`config.mk`:
```
export PLATFORM = ihp-sg13g2
export DESIGN_NAME = mem_bus_arbiter
export DESIGN_NICKNAME = d
export VERILOG_FILES = /design/src/rtl/mem_bus_arbiter.sv
export SDC_FILE = /design/constraint.sdc
export NUM_CORES = 1
export LEC_CHECK = 0
export BUFFER_PORTS_ARGS = -buffer_cell sg13g2_buf_2
export CORE_ASPECT_RATIO = 0.5
export CORE_MARGIN = 20
export CORE_UTILIZATION = 35
export CTS_CLUSTER_DIAMETER = 100
export DETAILED_ROUTE_END_ITERATION = 6
export GPL_TIMING_DRIVEN = 0
export HOLD_SLACK_MARGIN = 0.08
export PLACE_DENSITY = 0.6
export REMOVE_ABC_BUFFERS = 1
export SYNTH_ARGS = -nofsm -noshare
export SYNTH_HDL_FRONTEND = slang
export SYNTH_SLANG_ARGS = --single-unit
```
`constraint.sdc`:
```
create_clock -name clk -period 1.29 [get_ports clk]
set_input_delay 0.3225 -clock clk [delete_from_list [all_inputs] [get_ports clk]]
set_output_delay 0.3225 -clock clk [all_outputs]
set_load 0.1 [all_outputs]
```
`src/rtl/mem_bus_arbiter.sv`:
```
// Round-robin arbiter sharing one memory bus among N_REQ requesters.
// One transaction at a time: IDLE -> ISSUE -> (read: WAIT) -> DONE -> IDLE.
module mem_bus_arbiter #(
  parameter int DATA_W  = 16,
  parameter int ADDR_W  = 16,
  parameter int N_REQ   = 3,
  parameter int MEM_LAT = 2
) (
  input  logic                      clk,
  input  logic                      rst_n,
  input  logic [N_REQ-1:0]          req,
  input  logic [N_REQ-1:0]          req_we,
  input  logic [N_REQ*ADDR_W-1:0]   req_addr,
  input  logic [N_REQ*DATA_W-1:0]   req_wdata,
  output logic [N_REQ-1:0]          gnt,
  output logic [N_REQ-1:0]          ack,
  output logic [DATA_W-1:0]         rdata,
  output logic                      busy,
  output logic [ADDR_W-1:0]         mem_addr,
  output logic [DATA_W-1:0]         mem_wdata,
  output logic                      mem_rd,
  output logic                      mem_wr,
  input  logic [DATA_W-1:0]         mem_rdata
);

  localparam int IDX_W = (N_REQ > 1) ? $clog2(N_REQ) : 1;

  typedef enum logic [1:0] {IDLE, ISSUE, WAIT, DONE} state_t;

  state_t           state, state_nxt;
  logic [IDX_W-1:0] rr_ptr;
  logic [IDX_W-1:0] idx;
  logic [IDX_W-1:0] win_idx;
  logic             win_vld;
  logic             we_q;
  logic [3:0]       cnt;

  // Scan downward and overwrite so the lowest offset from rr_ptr wins.
  always_comb begin
    int j;
    j       = 0;
    win_vld = 1'b0;
    win_idx = rr_ptr;
    for (int k = N_REQ - 1; k >= 0; k--) begin
      j = (int'(rr_ptr) + k) % N_REQ;
      if (req[j]) begin
        win_vld = 1'b1;
        win_idx = IDX_W'(j);
      end
    end
  end

  always_comb begin
    state_nxt = state;
    case (state)
      IDLE:    if (win_vld) state_nxt = ISSUE;
      ISSUE:   state_nxt = we_q ? DONE : WAIT;
      WAIT:    if (cnt == 4'd1) state_nxt = DONE;
      DONE:    state_nxt = IDLE;
      default: state_nxt = IDLE;
    endcase
  end

  always_ff @(posedge clk) begin
    if (!rst_n) begin
      state     <= IDLE;
      rr_ptr    <= '0;
      idx       <= '0;
      we_q      <= 1'b0;
      cnt       <= '0;
      mem_addr  <= '0;
      mem_wdata <= '0;
      rdata     <= '0;
    end else begin
      state <= state_nxt;
      case (state)
        IDLE: if (win_vld) begin
          idx       <= win_idx;
          we_q      <= req_we[win_idx];
          mem_addr  <= req_addr[int'(win_idx)*ADDR_W +: ADDR_W];
          mem_wdata <= req_wdata[int'(win_idx)*DATA_W +: DATA_W];
        end
        ISSUE: cnt <= 4'(MEM_LAT);
        WAIT: begin
          cnt <= cnt - 4'd1;
          if (cnt == 4'd1) rdata <= mem_rdata;
        end
        DONE: rr_ptr <= (idx == IDX_W'(N_REQ - 1)) ? '0 : idx + 1'b1;
        default: ;
      endcase
    end
  end

  // Outputs decode straight from state so a reset edge clears them at once.
  always_comb begin
    gnt    = '0;
    ack    = '0;
    mem_rd = 1'b0;
    mem_wr = 1'b0;
    busy   = (state != IDLE);
    if (state != IDLE) gnt[idx] = 1'b1;
    if (state == DONE) ack[idx] = 1'b1;
    if (state == ISSUE) begin
      mem_rd = ~we_q;
      mem_wr = we_q;
    end
  end

endmodule

```
`ihp-sg13g2_excerpts/config.mk`:
```
# Excerpt of ihp-sg13g2/config.mk
# The design's config.mk overrides what is set with ?=.
export DONT_USE_CELLS += \
sg13g2_lgcp_1 \
sg13g2_sighold \
sg13g2_slgcp_1 \
sg13g2_dfrbp_2
export MIN_ROUTING_LAYER    ?= Metal2
export MAX_ROUTING_LAYER    ?= Metal5
```
`ihp-sg13g2_excerpts/tech.lef`:
```
# Excerpt of ihp-sg13g2/lef/sg13g2_tech.lef
LAYER Metal1
  TYPE ROUTING ;
  DIRECTION HORIZONTAL ;
  PITCH 0.42 ;
  WIDTH 0.16 ;
END Metal1
LAYER Metal2
  TYPE ROUTING ;
  DIRECTION VERTICAL ;
  PITCH 0.48 ;
  WIDTH 0.20 ;
END Metal2
LAYER Metal3
  TYPE ROUTING ;
  DIRECTION HORIZONTAL ;
  PITCH 0.42 ;
  WIDTH 0.20 ;
END Metal3
LAYER Metal4
  TYPE ROUTING ;
  DIRECTION VERTICAL ;
  PITCH 0.48 ;
  WIDTH 0.20 ;
END Metal4
LAYER Metal5
  TYPE ROUTING ;
  DIRECTION HORIZONTAL ;
  PITCH 0.42 ;
  WIDTH 0.20 ;
END Metal5
# Excerpt of ihp-sg13g2/lef/sg13g2_stdcell.lef
SITE CoreSite
  CLASS CORE ;
  SIZE 0.48 BY 3.78 ;
END CoreSite
```
`ihp-sg13g2_excerpts/setRC.tcl`:
```
# Excerpt of ihp-sg13g2/setRC.tcl
# kohm/um and pF/um, for estimates until the routed wires are extracted.
set_layer_rc -layer Metal2 -resistance 2.53519E-03 -capacitance 1.69121E-04
set_layer_rc -layer Metal3 -resistance 1.54329E-03 -capacitance 1.82832E-04
set_layer_rc -layer Metal4 -resistance 6.31424E-04 -capacitance 1.66454E-04
set_layer_rc -layer Metal5 -resistance 6.84051E-04 -capacitance 8.57431E-05
set_wire_rc -signal -resistance 2.07259E-03 -capacitance 1.73072E-04
set_wire_rc -clock -resistance 2.48603E-03 -capacitance 1.44812E-04
```
`ihp-sg13g2_excerpts/cells.lib`:
```
/* Excerpt of the cell library that the flow read, with its values unchanged. It holds, for a
   selection of cell families, the type with the most total area after synthesis of run 1. Some
   cells of the worst setup path after synthesis of run 1 are included. Some of that path's arcs
   have their delay table, with only the index points near the path's slews and loads. Where several
   tables fit an arc's edges, the slowest sets its delay; tables that set no delay on this path are
   left out. Further tables are examples, with their first few index points only. Other cells,
   attributes and tables are omitted. */
/* ihp-sg13g2/lib/sg13g2_stdcell_typ_1p20V_25C.lib */
library (sg13g2_stdcell_typ_1p20V_25C) {
  delay_model : table_lookup;
  capacitive_load_unit (1,pf);
  leakage_power_unit : "1pW";
  time_unit : "1ns";
  voltage_unit : "1V";
  nom_temperature : 25;
  nom_voltage : 1.2;
  operating_conditions (sg13g2_stdcell_typ_1p20V_25C) {
    process : 1;
    temperature : 25;
    voltage : 1.2;
  }
  power_lut_template (POWER_7x7ds1) {
    variable_1 : input_transition_time;
    variable_2 : total_output_net_capacitance;
  }
  lu_table_template (TIMING_DELAY_7x7ds1) {
    variable_1 : input_net_transition;
    variable_2 : total_output_net_capacitance;
  }
  power_lut_template (passive_POWER_7x1ds1) {
    variable_1 : input_transition_time;
  }
  cell (sg13g2_a21oi_1) {
    area : 9.072;
    pin (Y) {
      direction : "output";
      function : "!((A1*A2)+B1)";
      timing () {
        related_pin : "B1";
        timing_sense : negative_unate;
        timing_type : combinational;
        when : "(A1 * !A2)";
        cell_fall (TIMING_DELAY_7x7ds1) {
          index_1 ("1.263, 2.5074");
          index_2 ("0.001, 0.0234, 0.039");
          values ( \
            "0.11463, 0.387467, 0.498386", \
            "0.142128, 0.521548, 0.682962" \
          );
        }
      }
    }
    pin (A1) {
      direction : "input";
      capacitance : 0.00301392;
    }
    pin (A2) {
      direction : "input";
      capacitance : 0.00304949;
    }
    pin (B1) {
      direction : "input";
      capacitance : 0.00287829;
    }
  }
  cell (sg13g2_a221oi_1) {
    area : 14.5152;
    cell_leakage_power : 157.856;
    pin (Y) {
      direction : "output";
      function : "!((A1*A2)+(B1*B2)+C1)";
    }
    pin (A1) {
      direction : "input";
      capacitance : 0.00296655;
    }
    pin (A2) {
      direction : "input";
      capacitance : 0.00300247;
    }
    pin (B1) {
      direction : "input";
      capacitance : 0.00292453;
    }
    pin (B2) {
      direction : "input";
      capacitance : 0.00302059;
    }
    pin (C1) {
      direction : "input";
      capacitance : 0.0028559;
    }
  }
  cell (sg13g2_buf_8) {
    area : 23.5872;
    pin (X) {
      direction : "output";
      function : "A";
      timing () {
        related_pin : "A";
        timing_sense : positive_unate;
        timing_type : combinational;
        cell_rise (TIMING_DELAY_7x7ds1) {
          index_1 ("0.0186, 0.0966");
          index_2 ("0.001, 0.1872");
          values ( \
            "0.0558704, 0.128711", \
            "0.0936785, 0.167695" \
          );
        }
      }
    }
    pin (A) {
      direction : "input";
      capacitance : 0.00856578;
    }
  }
  cell (sg13g2_dfrbpq_1) {
    area : 48.9888;
    cell_leakage_power : 510.516;
    pin (Q) {
      direction : "output";
      function : "IQ";
      timing () {
        related_pin : "CLK";
        timing_sense : non_unate;
        timing_type : rising_edge;
        cell_rise (TIMING_DELAY_7x7ds1) {
          index_1 ("0.0186, 0.0966");
          index_2 ("0.001, 0.0234");
          values ( \
            "0.156312, 0.221556", \
            "0.193883, 0.259702" \
          );
        }
      }
    }
    pin (CLK) {
      direction : "input";
      capacitance : 0.00276968;
      internal_power () {
        rise_power (passive_POWER_7x1ds1) {
          index_1 ("0.0186, 0.0966");
          values ( \
            "0.0110468, 0.0106605" \
          );
        }
      }
    }
    pin (D) {
      direction : "input";
      capacitance : 0.00141962;
    }
    pin (RESET_B) {
      direction : "input";
      capacitance : 0.00508666;
    }
    ff (IQ,IQN) {
      clear : "RESET_B'";
      clocked_on : "CLK";
      next_state : "D";
    }
  }
  cell (sg13g2_nand2_1) {
    area : 7.2576;
    pin (Y) {
      direction : "output";
      function : "!(A*B)";
      timing () {
        related_pin : "B";
        timing_sense : negative_unate;
        timing_type : combinational;
        cell_fall (TIMING_DELAY_7x7ds1) {
          index_1 ("0.0186, 0.0966, 0.174");
          index_2 ("0.001, 0.0234, 0.039");
          values ( \
            "0.0350609, 0.128175, 0.191859", \
            "0.0596944, 0.16506, 0.229528", \
            "0.0739712, 0.196359, 0.264002" \
          );
        }
      }
    }
    pin (A) {
      direction : "input";
      capacitance : 0.00288593;
    }
    pin (B) {
      direction : "input";
      capacitance : 0.00297812;
    }
  }
  cell (sg13g2_nor3_1) {
    area : 9.072;
    pin (Y) {
      direction : "output";
      function : "!(A+B+C)";
      timing () {
        related_pin : "C";
        timing_sense : negative_unate;
        timing_type : combinational;
        cell_rise (TIMING_DELAY_7x7ds1) {
          index_1 ("0.0186, 0.0966");
          index_2 ("0.0648, 0.108, 0.18");
          values ( \
            "0.618077, 0.995398, 1.62475", \
            "0.648649, 1.02742, 1.6559" \
          );
        }
      }
    }
    pin (A) {
      direction : "input";
      capacitance : 0.00301098;
    }
    pin (B) {
      direction : "input";
      capacitance : 0.00302226;
    }
    pin (C) {
      direction : "input";
      capacitance : 0.00289876;
    }
  }
  cell (sg13g2_o21ai_1) {
    area : 9.072;
    cell_leakage_power : 126.64;
    pin (Y) {
      direction : "output";
      function : "!((A1+A2)*B1)";
      internal_power () {
        related_pin : "B1";
        rise_power (POWER_7x7ds1) {
          index_1 ("0.0186, 0.0966");
          index_2 ("0.001, 0.0234, 0.039");
          values ( \
            "0.00172614, 0.00224959, 0.00224182", \
            "0.00156982, 0.00200902, 0.00204874" \
          );
        }
      }
    }
    pin (A1) {
      direction : "input";
      capacitance : 0.00337155;
    }
    pin (A2) {
      direction : "input";
      capacitance : 0.0033406;
    }
    pin (B1) {
      direction : "input";
      capacitance : 0.00320963;
    }
  }
}
```
* Word-level counts from Yosys, hierarchy flattened
Cells that the tools add are included.
** Cells by class
- Divide/modulo/power cells :: 3
- Order comparisons :: 6
- Multiplexer cells :: 29
- Shift-type cells :: 2
- Equal/unequal tests :: 7
- $add $sub $neg :: 4
- Bitwise logic cells :: 1
- Reduce and logical (&&, ||, !) cells :: 7
** Operators by type and width (count)
- $lt 32x4->1 const B :: 3
- $shiftx 48x7->16 :: 2
- $mod 32x3->32 const B :: 2
- $mod 3x3->32 const B :: 1
- $mux 1 :: 14
- $mux 2 :: 6
- $bmux 1 s2 :: 4
- $pmux 2 s4 :: 1
- $pmux 4 s2 :: 1
- $eq 2x2->1 const B :: 3
- $lt 2x3->1 const B :: 2
- $mux 3 :: 2
- $reduce_and 2->1 :: 3
- $eq 4x1->1 const B :: 1
- $ne 2x2->1 const B :: 2
- $reduce_bool 2->1 :: 2
- $sub 4x1->4 const B :: 1
- $add 2x1->3 const B :: 1
- $add 2x2->3 const B :: 1
- $add 2x1->2 const B :: 1
- $demux 1 s2 :: 1
- $eq 2x1->1 const B :: 1
- $ge 2x1->1 const B :: 1
- $logic_not 2->1 :: 1
- other kinds (2) :: 2
** Storage, ports and cells
- Bits of input ports :: 120
- Register bits :: 59

* Longest topological paths before layout
Gate-level depths: netlist of run 1.
- Depth after elaboration :: 10
- Depth in mapped cells :: 9

* Worst setup path before layout of run 1
No wires, ideal clock.
- Path type :: flip-flop to flip-flop
- From :: register state[1]
- To :: register rr_ptr[0]
- Path slack :: -0.411 ns
- Stages on the path, launching flop included :: 6
- Required time :: 1.161 ns
- Arrival :: 1.572 ns
- Library setup time :: 0.129 ns
- Cell sequence :: dfrbpq_1 -> buf_8 -> nand2_1 -> nor3_1 -> a21oi_1 -> nor2_1
** On the way
- Word-level cells in the longest chain between the ends :: 1
** Ends and longest elaborated chain
- start: declaration :: RTL line 30 : state_t state, state_nxt;
- start signal: assignment :: RTL line 75 : state <= state_nxt;
- $eq 2x2->1 :: RTL line 76 : case (state)
- end signal: assignment :: RTL line 88 : DONE: rr_ptr <= (idx == IDX_W'(N_REQ - 1)) ? '0 : idx + 1'b1;
- end: declaration :: RTL line 31 : logic [IDX_W-1:0] rr_ptr;
Every way passes these cells.
A chain may end at the register's enable or synchronous reset.

* Worst setup path after layout of run 1
- From :: register rr_ptr[0]
- To :: register mem_addr[2]
** On the way
- Word-level cells in the longest chain between the ends :: 9
** Ends and longest elaborated chain
- $add 2x2->3 :: RTL line 45 : j = (int'(rr_ptr) + k) % N_REQ;
- $mod 32x3->32 :: RTL line 45
- $bmux 1 s2 :: RTL line 46 : if (req[j]) begin
- $mux 1 (implied by the code) (2 in series) :: RTL line 46
- $mux 2 or $mux 1 (tied branches) (3 in series) :: RTL line 46
- $shiftx 48x7->16 or $reduce_and 2->1 (tied branches)
- end signal: assignment :: RTL line 80 : mem_addr <= req_addr[int'(win_idx)*ADDR_W +: ADDR_W];
- end: declaration :: RTL line 19 : output logic [ADDR_W-1:0] mem_addr,
Parallel ways exist; a longest one is shown, timed or not. The select of a mux whose other input is x is not followed.

* Use of the excerpt's cells after synthesis of run 1
** Cells by type
- dfrbpq_1 :: count 59, area of all instances 2890.3 um2
- o21ai_1 :: count 74, area of all instances 671.3 um2
- a221oi_1 :: count 34, area of all instances 493.5 um2
- buf_8 :: count 9, area of all instances 212.3 um2
- nand2_1 :: count 9, area of all instances 65.3 um2
- a21oi_1 :: count 7, area of all instances 63.5 um2
- nor3_1 :: count 6, area of all instances 54.4 um2
- other types (19) :: count 328, area of all instances 3226.5 um2
- total :: count 526, area of all instances 7677.2 um2

* Slew, load and delay along the worst setup path after synthesis of run 1
No wires, ideal clock.
** Launch
- Path type :: flip-flop to flip-flop
- Clock arrival at the launching flip-flop :: 0.0000 ns
** Arc by arc
- dfrbpq_1 :: pins CLK -> Q, edges rise -> rise, input slew 0.0000 ns, fanout 2, load capacitance 0.0145 pF, arc delay 0.1865 ns
- buf_8 :: pins A -> X, edges rise -> rise, input slew 0.0688 ns, fanout 10, load capacitance 0.0304 pF, arc delay 0.0918 ns
- nand2_1 :: pins B -> Y, edges rise -> fall, input slew 0.0307 ns, fanout 5, load capacitance 0.0147 pF, arc delay 0.0971 ns
- nor3_1 :: pins C -> Y, edges fall -> rise, input slew 0.0962 ns, fanout 2, load capacitance 0.1030 pF, arc delay 0.9830 ns
- a21oi_1 :: pins B1 -> Y, edges rise -> fall, input slew 1.2821 ns, fanout 1, load capacitance 0.0028 pF, arc delay 0.1377 ns
- nor2_1 :: pins B -> Y, edges fall -> rise, input slew 0.1920 ns, fanout 1, load capacitance 0.0014 pF, arc delay 0.0758 ns
** At the end point
- Arrival :: 1.5718 ns
- Required time :: 1.1607 ns
- Path slack :: -0.4110 ns

==> results_dict.tcl, run 1 <==
set metrics [dict create \
    tightest_slew_ns 0.239 \
    crit_required_ns 1.47 \
    drive_gt1_frac 0.331 \
    postPlaceCellArea_um2 9520 \
    crit_family "buffers and inverters" \
    die_h_um 145 \
    ys_warn_count 1 \
    grt_pass1_vias 4626 \
    antenna_found_initial 0 \
    start_util 0.373 \
    path_clk_slew_ns 0.03 \
    syn_to_final_growth_pct 47.4 \
    yosysTopAreaCell "dfrbpq_1" \
    fanout_violations 1 \
    max_cap_viol_count 0 \
    fillers 1192 \
    grt_start_max_net_pins 17 \
    clock_path_buffers 2 \
    max_freq_mhz 657 \
    cts_root_buffer "buf_8" \
    hold_class "in -> reg" \
    wl_um 24200 \
    crit_path_start_kind "flop" \
    hpwl_um 18300 \
    p_leak_nw 660 \
    core_um2 20600 \
    fin_crit_ns 1.52 \
    tns_ns -5.59 \
    setup_viol 35 \
    crit_path_top_delay_cell "dfrbpq_2" \
    dieArea_um2 36100 \
    cts_tree "built" \
    slew_violations 0 \
    synth_cells 526 \
    synth_area_leaders "dfrbpq_1, o21ai_1, a221oi_1, and2_1, a21o_1" \
    vias 4763 \
    initialDrtViolationCount 373 \
    critPathKind "reg -> reg" \
    hold_viol_final 0 \
    crit_buf_inv 8 \
    rows 26 \
    port_buffers 176 \
    design_area_um2 11300 \
    ir_drop_mv 10.3 \
    netlist_area_um2 7680 \
    slowest_delay_ns 0.19 \
    clk_latency_ns 0.29 \
    insertedDiodeCount 0 \
    cts_inserted_buffers 17 \
    violations "fanout limit, setup timing" \
    seq_area_frac_synth 0.376 \
    drt_first_pass_iters 4 \
    status "finished with violations" \
    power_density_nw_per_um2 632 \
    grt_pass1_wl_um 34200 \
    dp.cells 774 \
    drt-wirelength-per-cell_um 29.2 \
    ys_types 26 \
    track_usage 0.0844 \
    clkSinkCount 59 \
    final_cells 829 \
    rsz0062_at_grt "true" \
    h-tree-depth 4 \
    skew_ns 0.00377 \
    nets 946 \
    power_mw 7.16 \
    layout_worst_path_cycle_share 1.18 \
    syn_avg_cell_area_um2 14.6 \
    io_pins 177 \
    cp_data_arrival_time_ns 1.70 \
    cp_cell_sequence "buf_8 > buf_16 > and2_2 > buf_8 > buf_16 > o21ai_1 > o21ai_1 > buf_2 > buf_8 > buf_16 > buf_1 > a221oi_1 > a21o_1" \
    netlist.area_leader.share 0.376 \
    tap-cell-count 0 \
    drc 0 \
    ys_seq_elements 59 \
    postRouteAntennaNets 0 \
    die_w_um 249 \
    vias_per_cell 5.75 \
    crit_path_max_fanout 8 \
    cp-end-kind "flop" \
    utilization 0.550 \
    setup_ws_ns -0.233 \
    slew_headroom 0.905 \
    routabilityCongestion 0.522 \
    gr-total-overflow 0 \
]
layer usage:
layer / vias up / GRT usage / wire [um]
Metal2: 2175 / 0.227 / 13800
Metal4: 0 / 0.00420 / 1180
Metal3: 165 / 0.119 / 9140
Metal1: 2423 / - / -
Metal5: - / 0 / 0
where the power goes:
group	internal [mW]	switching (mW)	total [mW]
Clock	1.86	0.745	2.61
Sequential	2.73	0.0704	2.80
Combinational	0.624	1.13	1.75
flip-flops by register name, indices dropped and copies added, names as in the netlist:
signal / cells
mem_addr: 16
mem_wdata: 16
rdata: 16
cnt: 4
idx: 2
rr_ptr: 2
state: 2
we_q: 1
worst register-to-register path, stage by stage (launching register included):
cell and delay, ns:
dfrbpq_2 0.19, buf_8 0.08, buf_16 0.07, and2_2 0.09, buf_8 0.08, buf_16 0.07, o21ai_1 0.08, o21ai_1 0.09
buf_2 0.12, buf_8 0.09, buf_16 0.07, buf_1 0.08, a221oi_1 0.17, a21o_1 0.14
Yosys cell counts:
master / instances
buf_8: 9
nor2b_1: 39
nand3b_1: 1
buf_1: 13
buf_4: 14
or3_1: 2
a22oi_1: 36
a21o_1: 35
a221oi_1: 34
nand2_1: 9
and2_1: 53
nand2b_1: 36
dfrbpq_1: 59
and3_1: 1
nor4_1: 2
inv_1: 41
a21oi_1: 7
nor2_1: 14
inv_2: 1
o21ai_1: 74
nand3_1: 2
nor2_2: 2
buf_2: 17
tiehi: 1
mux2_1: 18
nor3_1: 6
path summary, 6_finish.rpt:
path	start	endpoint	slack, ns	depth (start not counted)
setup reg to reg	rr_ptr[0]$_SDFFE_PN0P_	mem_addr[2]$_SDFFE_PN0P_	-0.23	13
hold reg to reg	mem_wdata[9]$_SDFFE_PN0P_	mem_wdata[9]$_SDFFE_PN0P_	0.34	2
hold / removal	req_wdata[27]	mem_wdata[11]$_SDFFE_PN0P_	0.28	3
setup / recovery	rr_ptr[0]$_SDFFE_PN0P_	mem_addr[2]$_SDFFE_PN0P_	-0.23	13
what timing repair did:
item | in CTS | in global routing
setup buffers | 23 | 16
gates cloned | 0 | 0
resized for setup | 112 | 33
setup endpoints to repair | 59 | 51
hold buffers | 0 | 0
pin swaps | 53 | 41
cell usage in the layout, fill, tap and decap left out, types with 9 or more instances in the layout:
cell	count
buf_2	188
o21ai_1	74
tiehi	59
dfrbpq_1	54
and2_1	51
buf_1	46
inv_1	44
nor2b_1	38
a22oi_1	36
nand2b_1	35
a21o_1	35
a221oi_1	34
buf_16	22
buf_8	21
mux2_1	18
buf_4	16
nor2_1	9
through the flow:
step                      hold slack, ns  setup WS, ns
final                              0.285        -0.233
after CTS                          0.265        -0.258
after global routing               0.258        -0.303
after global placement             0.329         -1.81
after detailed placement           0.334         -1.55
after floorplan                    0.303        -0.675
cell type report:
cell class	count	area (um2)	share of cell area
clock buffer	17	749	0.0662
clock inverter	5	27.2	0.00240
inverter	42	238	0.0210
multi-input combinational	371	3960	0.350
sequential	59	2900	0.256
tie	59	428	0.0378
timing repair buffer	276	3020	0.266
cells by family after synthesis:
kind of cell,count (synthesis),synth area share
compound gates,186,0.269
simple gates,167,0.195
buf+inv,95,0.117
flops,59,0.376
mux,18,0.0425
other cells,1,0.000945
No activity file was read; power rests on OpenSTA's default activity.
==> run 2: changes to the inputs <==
--- a/config.mk
+++ b/config.mk
@@ -7,3 +7,5 @@
 export LEC_CHECK = 0
+export ABC_AREA = 1
 export BUFFER_PORTS_ARGS = -buffer_cell sg13g2_buf_2
+export CAP_MARGIN = 0
 export CORE_ASPECT_RATIO = 0.5
@@ -15,3 +17,3 @@
 export HOLD_SLACK_MARGIN = 0.08
-export PLACE_DENSITY = 0.6
+export PLACE_DENSITY = 0.62
 export REMOVE_ABC_BUFFERS = 1
==> constraint.sdc (replaced) <==
create_clock -name clk -period 1.29 [get_ports clk]
set_input_delay 0.258 -clock clk [delete_from_list [all_inputs] [get_ports clk]]
set_output_delay 0.258 -clock clk [all_outputs]
set_load 0.1 [all_outputs]
==> run 2 against run 1 <==
Compared with the run above: non-clock buffer count decreased by 16; sequential share of layout area increased by 1.6 points; final area down 6.0%; final cell count is 2.5% lower; worst hold slack got worse by 0.11 ns; sequential power up 3%; the run still ends with fanout limit, setup timing unresolved; critical endpoint is now mem_wdata[3]$_SDFFE_PN0P_; sequential cell count stayed put; largest cell class is now buffers; critical path depth rose by 5; critical path type unchanged; clock-buffer cell count did not move; synthesized area is 14% lower.
==> results_dict.tcl, run 2 <==
set metrics [dict create \
    track_usage 0.0748 \
    fin_crit_ns 1.53 \
    min_from "mem_rdata[9]" \
    hpwl_um 14600 \
    clock_path_buffers 2 \
    path_clk_slew_ns 0.03 \
    antenna_found_initial 0 \
    grt_pass1_wl_um 27600 \
    slowest_delay_ns 0.20 \
    drt-wirelength-per-cell_um 22.5 \
    nets 925 \
    netlist.area_leader.share 0.436 \
    tightest_slew_ns 0.231 \
    grt_start_max_net_pins 17 \
    drive_gt1_frac 0.358 \
    grt.busiest_layer "Metal2" \
    drt_first_pass_iters 4 \
    vias_per_cell 4.99 \
    cts_inserted_buffers 17 \
    skew_ns 0.00762 \
    final_cells 808 \
    cts_tree "built" \
    synth_commonest_cells "o21ai_1, nand2_1, inv_1" \
    power_density_nw_per_um2 722 \
    reg2reg_to "mem_wdata[3]$_SDFFE_PN0P_" \
    min_to "rdata[9]$_SDFFE_PN0P_" \
    synth_area_leaders "dfrbpq_1, o21ai_1, nand2_1, a21oi_1, inv_1" \
    setup_viol 33 \
    reg2reg_slack_ns -0.24 \
    path_common_cell "nand2_2" \
    cts_root_buffer "buf_8" \
    tns_ns -5.68 \
    r2r_cells 18 \
    setup_ws_ns -0.243 \
    slew_violations 0 \
    layout_worst_path_cycle_share 1.19 \
    status "finished with violations" \
    clkSinkCount 59 \
    slew_headroom 0.908 \
    metal4_usage 0 \
    io_pins 177 \
    core_um2 18400 \
    hold_class "in -> reg" \
    die_h_um 137 \
    grt_use_metal2 0.214 \
    utilization 0.579 \
    crit_path_max_fanout 8 \
    h-tree-depth 4 \
    netlist_area_um2 6640 \
    postRouteAntennaNets 0 \
    power_mw 7.68 \
    initialDrtViolationCount 251 \
    fillers 1044 \
    mostFrequentLayoutCells "buf_2, o21ai_1, nand2_1" \
    crit_path_top_delay_cell "dfrbpq_2" \
    gr-total-overflow 0 \
    fanout_violations 1 \
    use_metal3 0.0978 \
    insertedDiodeCount 0 \
    crit_buf_inv 6 \
    vias 4032 \
    violations "fanout limit, setup timing" \
    start_util 0.361 \
    ys_seq_elements 59 \
    critPathKind "reg -> reg" \
    die_w_um 235 \
    synth_cells 502 \
    fin_hold_ws_ns 0.172 \
    hold_buffers 0 \
    dp.cells 754 \
    holdPathStages 3 \
    yosysTopAreaCell "dfrbpq_1" \
    ir_drop_mv 11.6 \
    ys_warn_count 1 \
    crit_family "simple AND/OR/NAND/NOR gates" \
    cp_cell_sequence "inv_2 > nand2_2 > nor2b_2 > nor2_2 > nand3_1 > nand2_2 > nand2_2 > nand2_2 > nand2_2 > buf_8 > nand2_2 > buf_8 > buf_16 > buf_4 > buf_16 > o21ai_1 > nand2_1 > a21oi_2" \
    synthFlopType "dfrbpq_1" \
    cp_data_arrival_time_ns 1.70 \
    rows 25 \
    clk_latency_ns 0.29 \
    hold_viol_final 0 \
    routabilityCongestion 0.516 \
    rr_startpoint "rr_ptr[0]$_SDFFE_PN0P_" \
    syn_avg_cell_area_um2 13.2 \
    dieArea_um2 32200 \
    reg_top3 "mem_addr: 16 flops, mem_wdata: 16 flops, rdata: 16 flops" \
    ys_types 21 \
    max_freq_mhz 653 \
    synth.most_common_cell "o21ai_1" \
    crit_path_start_kind "flop" \
    drc 0 \
    grt_pass1_vias 4051 \
    tap-cell-count 0 \
    crit_required_ns 1.46 \
    wl_um 18200 \
    max_cap_viol_count 0 \
    syn_to_final_growth_pct 60.3 \
    cp-end-kind "flop" \
    seq_area_frac_synth 0.436 \
    final_common_cell "buf_2" \
    p_leak_nw 569 \
    port_buffers 176 \
    rsz0062_at_grt "true" \
]
run 2: where the power goes:
group	internal, mW	total, mW	switching, mW
clock network	1.86	2.56	0.699
logic	0.792	2.24	1.45
registers	2.79	2.88	0.0910
total	5.44	7.68	2.24
run 2: metal layers:
metal,vias up,share of wire,wire (um)
Metal1,2228,-,-
Metal2,1707,0.61,11200
Metal5,-,0,0
Metal4,0,0.042,772
Metal3,97,0.34,6270
run 2: what timing repair did:
item / 4_1_cts / 5_1_grt
setup buffers: 31 / 11
setup endpoints to repair: 41 / 45
pin swaps: 43 / 9
resized for setup: 123 / 30
run 2: area by class of cell:
type,instances,area [um2],area share
Inverter,66,367,0.0345
Timing Repair Buffer,260,3110,0.292
Clock buffer,17,749,0.0704
Clock inverter,5,27.2,0.00256
Sequential cell,59,2900,0.272
Tie cell,59,428,0.0403
Multi-Input combinational cell,342,3060,0.288
run 2: logic make-up (layout without fill, tap and decap cells):
family | after synthesis | in the layout | synth area share
AOI/OAI and AO/OA | 164 | 164 | 0.225
buffers and inverters | 100 | 348 | 0.126
DFF | 59 | 59 | 0.436
other | 1 | 59 | 0.00109
and+or+nand+nor | 178 | 178 | 0.212
run 2: worst max path at each step:
| stage | startpoint | cells past startpoint | endpoint |
|---|---|---|---|
| final | rr_ptr[0]$_SDFFE_PN0P_ | 18 | mem_wdata[3]$_SDFFE_PN0P_ |
| after detailed placement | req[1] | 17 | mem_wdata[2]$_SDFFE_PN0P_ |
| after global placement | state[0]$_SDFFE_PN0P_ | 7 | mem_wdata[0]$_SDFFE_PN0P_ |
| after CTS | rr_ptr[0]$_SDFFE_PN0P_ | 18 | mem_wdata[9]$_SDFFE_PN0P_ |
| after floorplan | state[0]$_SDFFE_PN0P_ | 7 | mem_wdata[0]$_SDFFE_PN0P_ |
| after global routing | rr_ptr[0]$_SDFFE_PN0P_ | 18 | mem_wdata[9]$_SDFFE_PN0P_ |
run 2: worst reg2reg max path, stage by stage (launching register included):
cell and delay, ns:
dfrbpq_2 0.20, inv_2 0.03, nand2_2 0.08, nor2b_2 0.09, nor2_2 0.04, nand3_1 0.05
nand2_2 0.05, nand2_2 0.03, nand2_2 0.04, nand2_2 0.04, buf_8 0.07, nand2_2 0.07
buf_8 0.10, buf_16 0.08, buf_4 0.08, buf_16 0.07, o21ai_1 0.11, nand2_1 0.09
a21oi_2 0.06
run 2: through the flow:
| step | worst slack, ns | cell area (um2) |
|---|---|---|
| after floorplan | -1.56 | 6580 |
| after global placement | -2.15 | 8180 |
| after detailed placement | -0.670 | 8560 |
| after CTS | -0.232 | 10400 |
| after global routing | -0.380 | 10600 |
| final | -0.243 | 10600 |
==> run 3: changes to the inputs <==
--- a/config.mk
+++ b/config.mk
@@ -15,3 +15,2 @@
 export DETAILED_ROUTE_END_ITERATION = 6
-export GPL_TIMING_DRIVEN = 0
 export HOLD_SLACK_MARGIN = 0.08
==> constraint.sdc (replaced) <==
create_clock -name clk -period 1.49 [get_ports clk]
set_input_delay 0.2235 -clock clk [delete_from_list [all_inputs] [get_ports clk]]
set_output_delay 0.2235 -clock clk [all_outputs]
set_load 0.1 [all_outputs]
==> run 3 against run 2 <==
Compared with the run above: the flow finishes with violations (fanout limit); die area unchanged; final area down 7.0%; clock-buffer cell count unchanged; combinational power down 24%; clock skew down 0.0057 ns; global-route usage down 0.44 points; first-iteration DRC count down 30%; core utilization down 4.1 points; critical endpoint is now mem_wdata[0]$_SDFFE_PN0P_; largest cell class is now multi-input combinational cells; highest routed layer is now Metal5.
==> results_dict.tcl, run 3 (synthesis gave the netlist of run 2 again) <==
set metrics [dict create \
    design_area_um2 9890 \
    status "finished with violations" \
    syn_to_final_growth_pct 49.1 \
    h-tree-depth 4 \
    hpwl_um 14300 \
    crit_buf_inv 5 \
    clk_latency_ns 0.29 \
    crit_path_start_kind "flop" \
    p_leak_nw 594 \
    cp_data_arrival_time_ns 1.60 \
    cts_root_buffer "buf_8" \
    core_um2 18400 \
    grt_start_max_net_pins 17 \
    hold_viol_final 0 \
    drt_first_pass_iters 4 \
    fillers 1094 \
    vias 3919 \
    drive_gt1_frac 0.316 \
    crit_required_ns 1.66 \
    tightest_slew_ns 0.235 \
    drt-wirelength-per-cell_um 22.0 \
    cp-end-kind "flop" \
    max_freq_mhz 698 \
    fanout_violations 1 \
    power_mw 6.42 \
    crit_family "simple AND/OR/NAND/NOR gates" \
    setup_viol 0 \
    final_common_cell "buf_2" \
    tns_ns 0 \
    crit_path_top_delay_cell "dfrbpq_2" \
    gr-total-overflow 0 \
    routabilityCongestion 0.513 \
    ir_drop_mv 11.1 \
    slowest_delay_ns 0.20 \
    reg_top3 "mem_addr: 16 flops, mem_wdata: 16 flops, rdata: 16 flops" \
    postPlaceCellArea_um2 8730 \
    rsz0062_at_grt "true" \
    max_cap_viol_count 0 \
    io_pins 177 \
    slew_violations 0 \
    dieArea_um2 32200 \
    setup_ws_ns 0.0564 \
    cp_cell_sequence "inv_2 > nand2_2 > o21ai_1 > buf_1 > inv_1 > nand2_2 > nand2_2 > nand2_2 > nand2_2 > buf_8 > buf_8 > o21ai_1 > nand2_1 > a21oi_2" \
    nets 914 \
    final_cells 797 \
    violations "fanout limit" \
    clkSinkCount 59 \
    power_density_nw_per_um2 649 \
    utilization 0.538 \
    tap-cell-count 0 \
    critPathKind "reg -> reg" \
    dp_slack_ns 0.0245 \
    rows 25 \
    fin_crit_ns 1.43 \
    cts_tree "built" \
    die_w_um 235 \
    die_h_um 137 \
    grt_pass1_wl_um 25800 \
    fin_hold_ws_ns 0.139 \
    crit_path_max_fanout 8 \
    hold_class "in -> reg" \
    start_util 0.361 \
    drc 0 \
    dp.cells 762 \
    path_common_cell "nand2_2" \
    initialDrtViolationCount 175 \
    antenna_found_initial 0 \
    skew_ns 0.00196 \
    wl_um 17500 \
    cts_inserted_buffers 17 \
    insertedDiodeCount 0 \
    postRouteAntennaNets 0 \
    port_buffers 176 \
    vias_per_cell 4.92 \
    track_usage 0.0703 \
    grt_pass1_vias 3857 \
    slew_headroom 0.906 \
    clock_path_buffers 2 \
    path_clk_slew_ns 0.03 \
    mostFrequentLayoutCells "buf_2, o21ai_1, nand2_1" \
    layout_worst_path_cycle_share 0.962 \
]
[run 3: cell types whose count changed in the layout (fill, tap and decap cells not counted), moves of 2 or more]
| cell | previous run | this run |
|---|---|---|
| nand2_2 | 24 | 10 |
| nor3_1 | 5 | 10 |
| buf_8 | 20 | 12 |
| nor3_2 | 5 | 0 |
| inv_2 | 4 | 2 |
| buf_2 | 180 | 186 |
| buf_16 | 30 | 18 |
| nor2_2 | 6 | 4 |
| buf_4 | 7 | 9 |
| inv_1 | 67 | 69 |
| nor2_1 | 38 | 40 |
| nand2_1 | 78 | 92 |
[run 3: power by group]
| group | internal [mW] | switching, mW |
|---|---|---|
| Combinational | 0.514 | 1.20 |
| Clock | 1.61 | 0.600 |
| Sequential | 2.41 | 0.0765 |
[run 3: cell type report]
type	instances	area, um2	area share
clock inverter	5	27.2	0.00275
clock buffer	17	749	0.0758
tie	59	428	0.0433
timing repair buffer	249	2470	0.249
inverter	66	363	0.0367
sequential	59	2890	0.293
multi-input combinational	342	2960	0.300
[run 3: worst paths after layout]
path,from,end,slack [ns],depth (start not counted)
setup / recovery,rr_ptr[0]$_SDFFE_PN0P_,mem_wdata[0]$_SDFFE_PN0P_,0.06,14
hold / removal,mem_rdata[7],rdata[7]$_SDFFE_PN0P_,0.14,3
setup reg to reg,rr_ptr[0]$_SDFFE_PN0P_,mem_wdata[0]$_SDFFE_PN0P_,0.06,14
hold reg to reg,rdata[7]$_SDFFE_PN0P_,rdata[7]$_SDFFE_PN0P_,0.28,2
[run 3: repair_timing]
| item | in CTS | in global routing |
|---|---|---|
| setup buffers | 0 | 14 |
| gates resized for setup | 0 | 45 |
| endpoints found under the setup margin | 0 | 34 |
| hold buffers | 0 | 0 |
[run 3: worst min-delay path: stages]
cell and delay (ns):
buf_2 0.06, o21ai_1 0.08, a21oi_1 0.03
[run 3: layer usage]
| layer | up-vias | wire length [um] | track usage | part of all wire |
|---|---|---|---|---|
| Metal3 | 55 | 6080 | 0.0933 | 0.35 |
| Metal5 | - | 2 | 0 | 0.00011 |
| Metal4 | 2 | 399 | 0.00216 | 0.023 |
| Metal1 | 2203 | - | - | - |
| Metal2 | 1659 | 11000 | 0.198 | 0.63 |
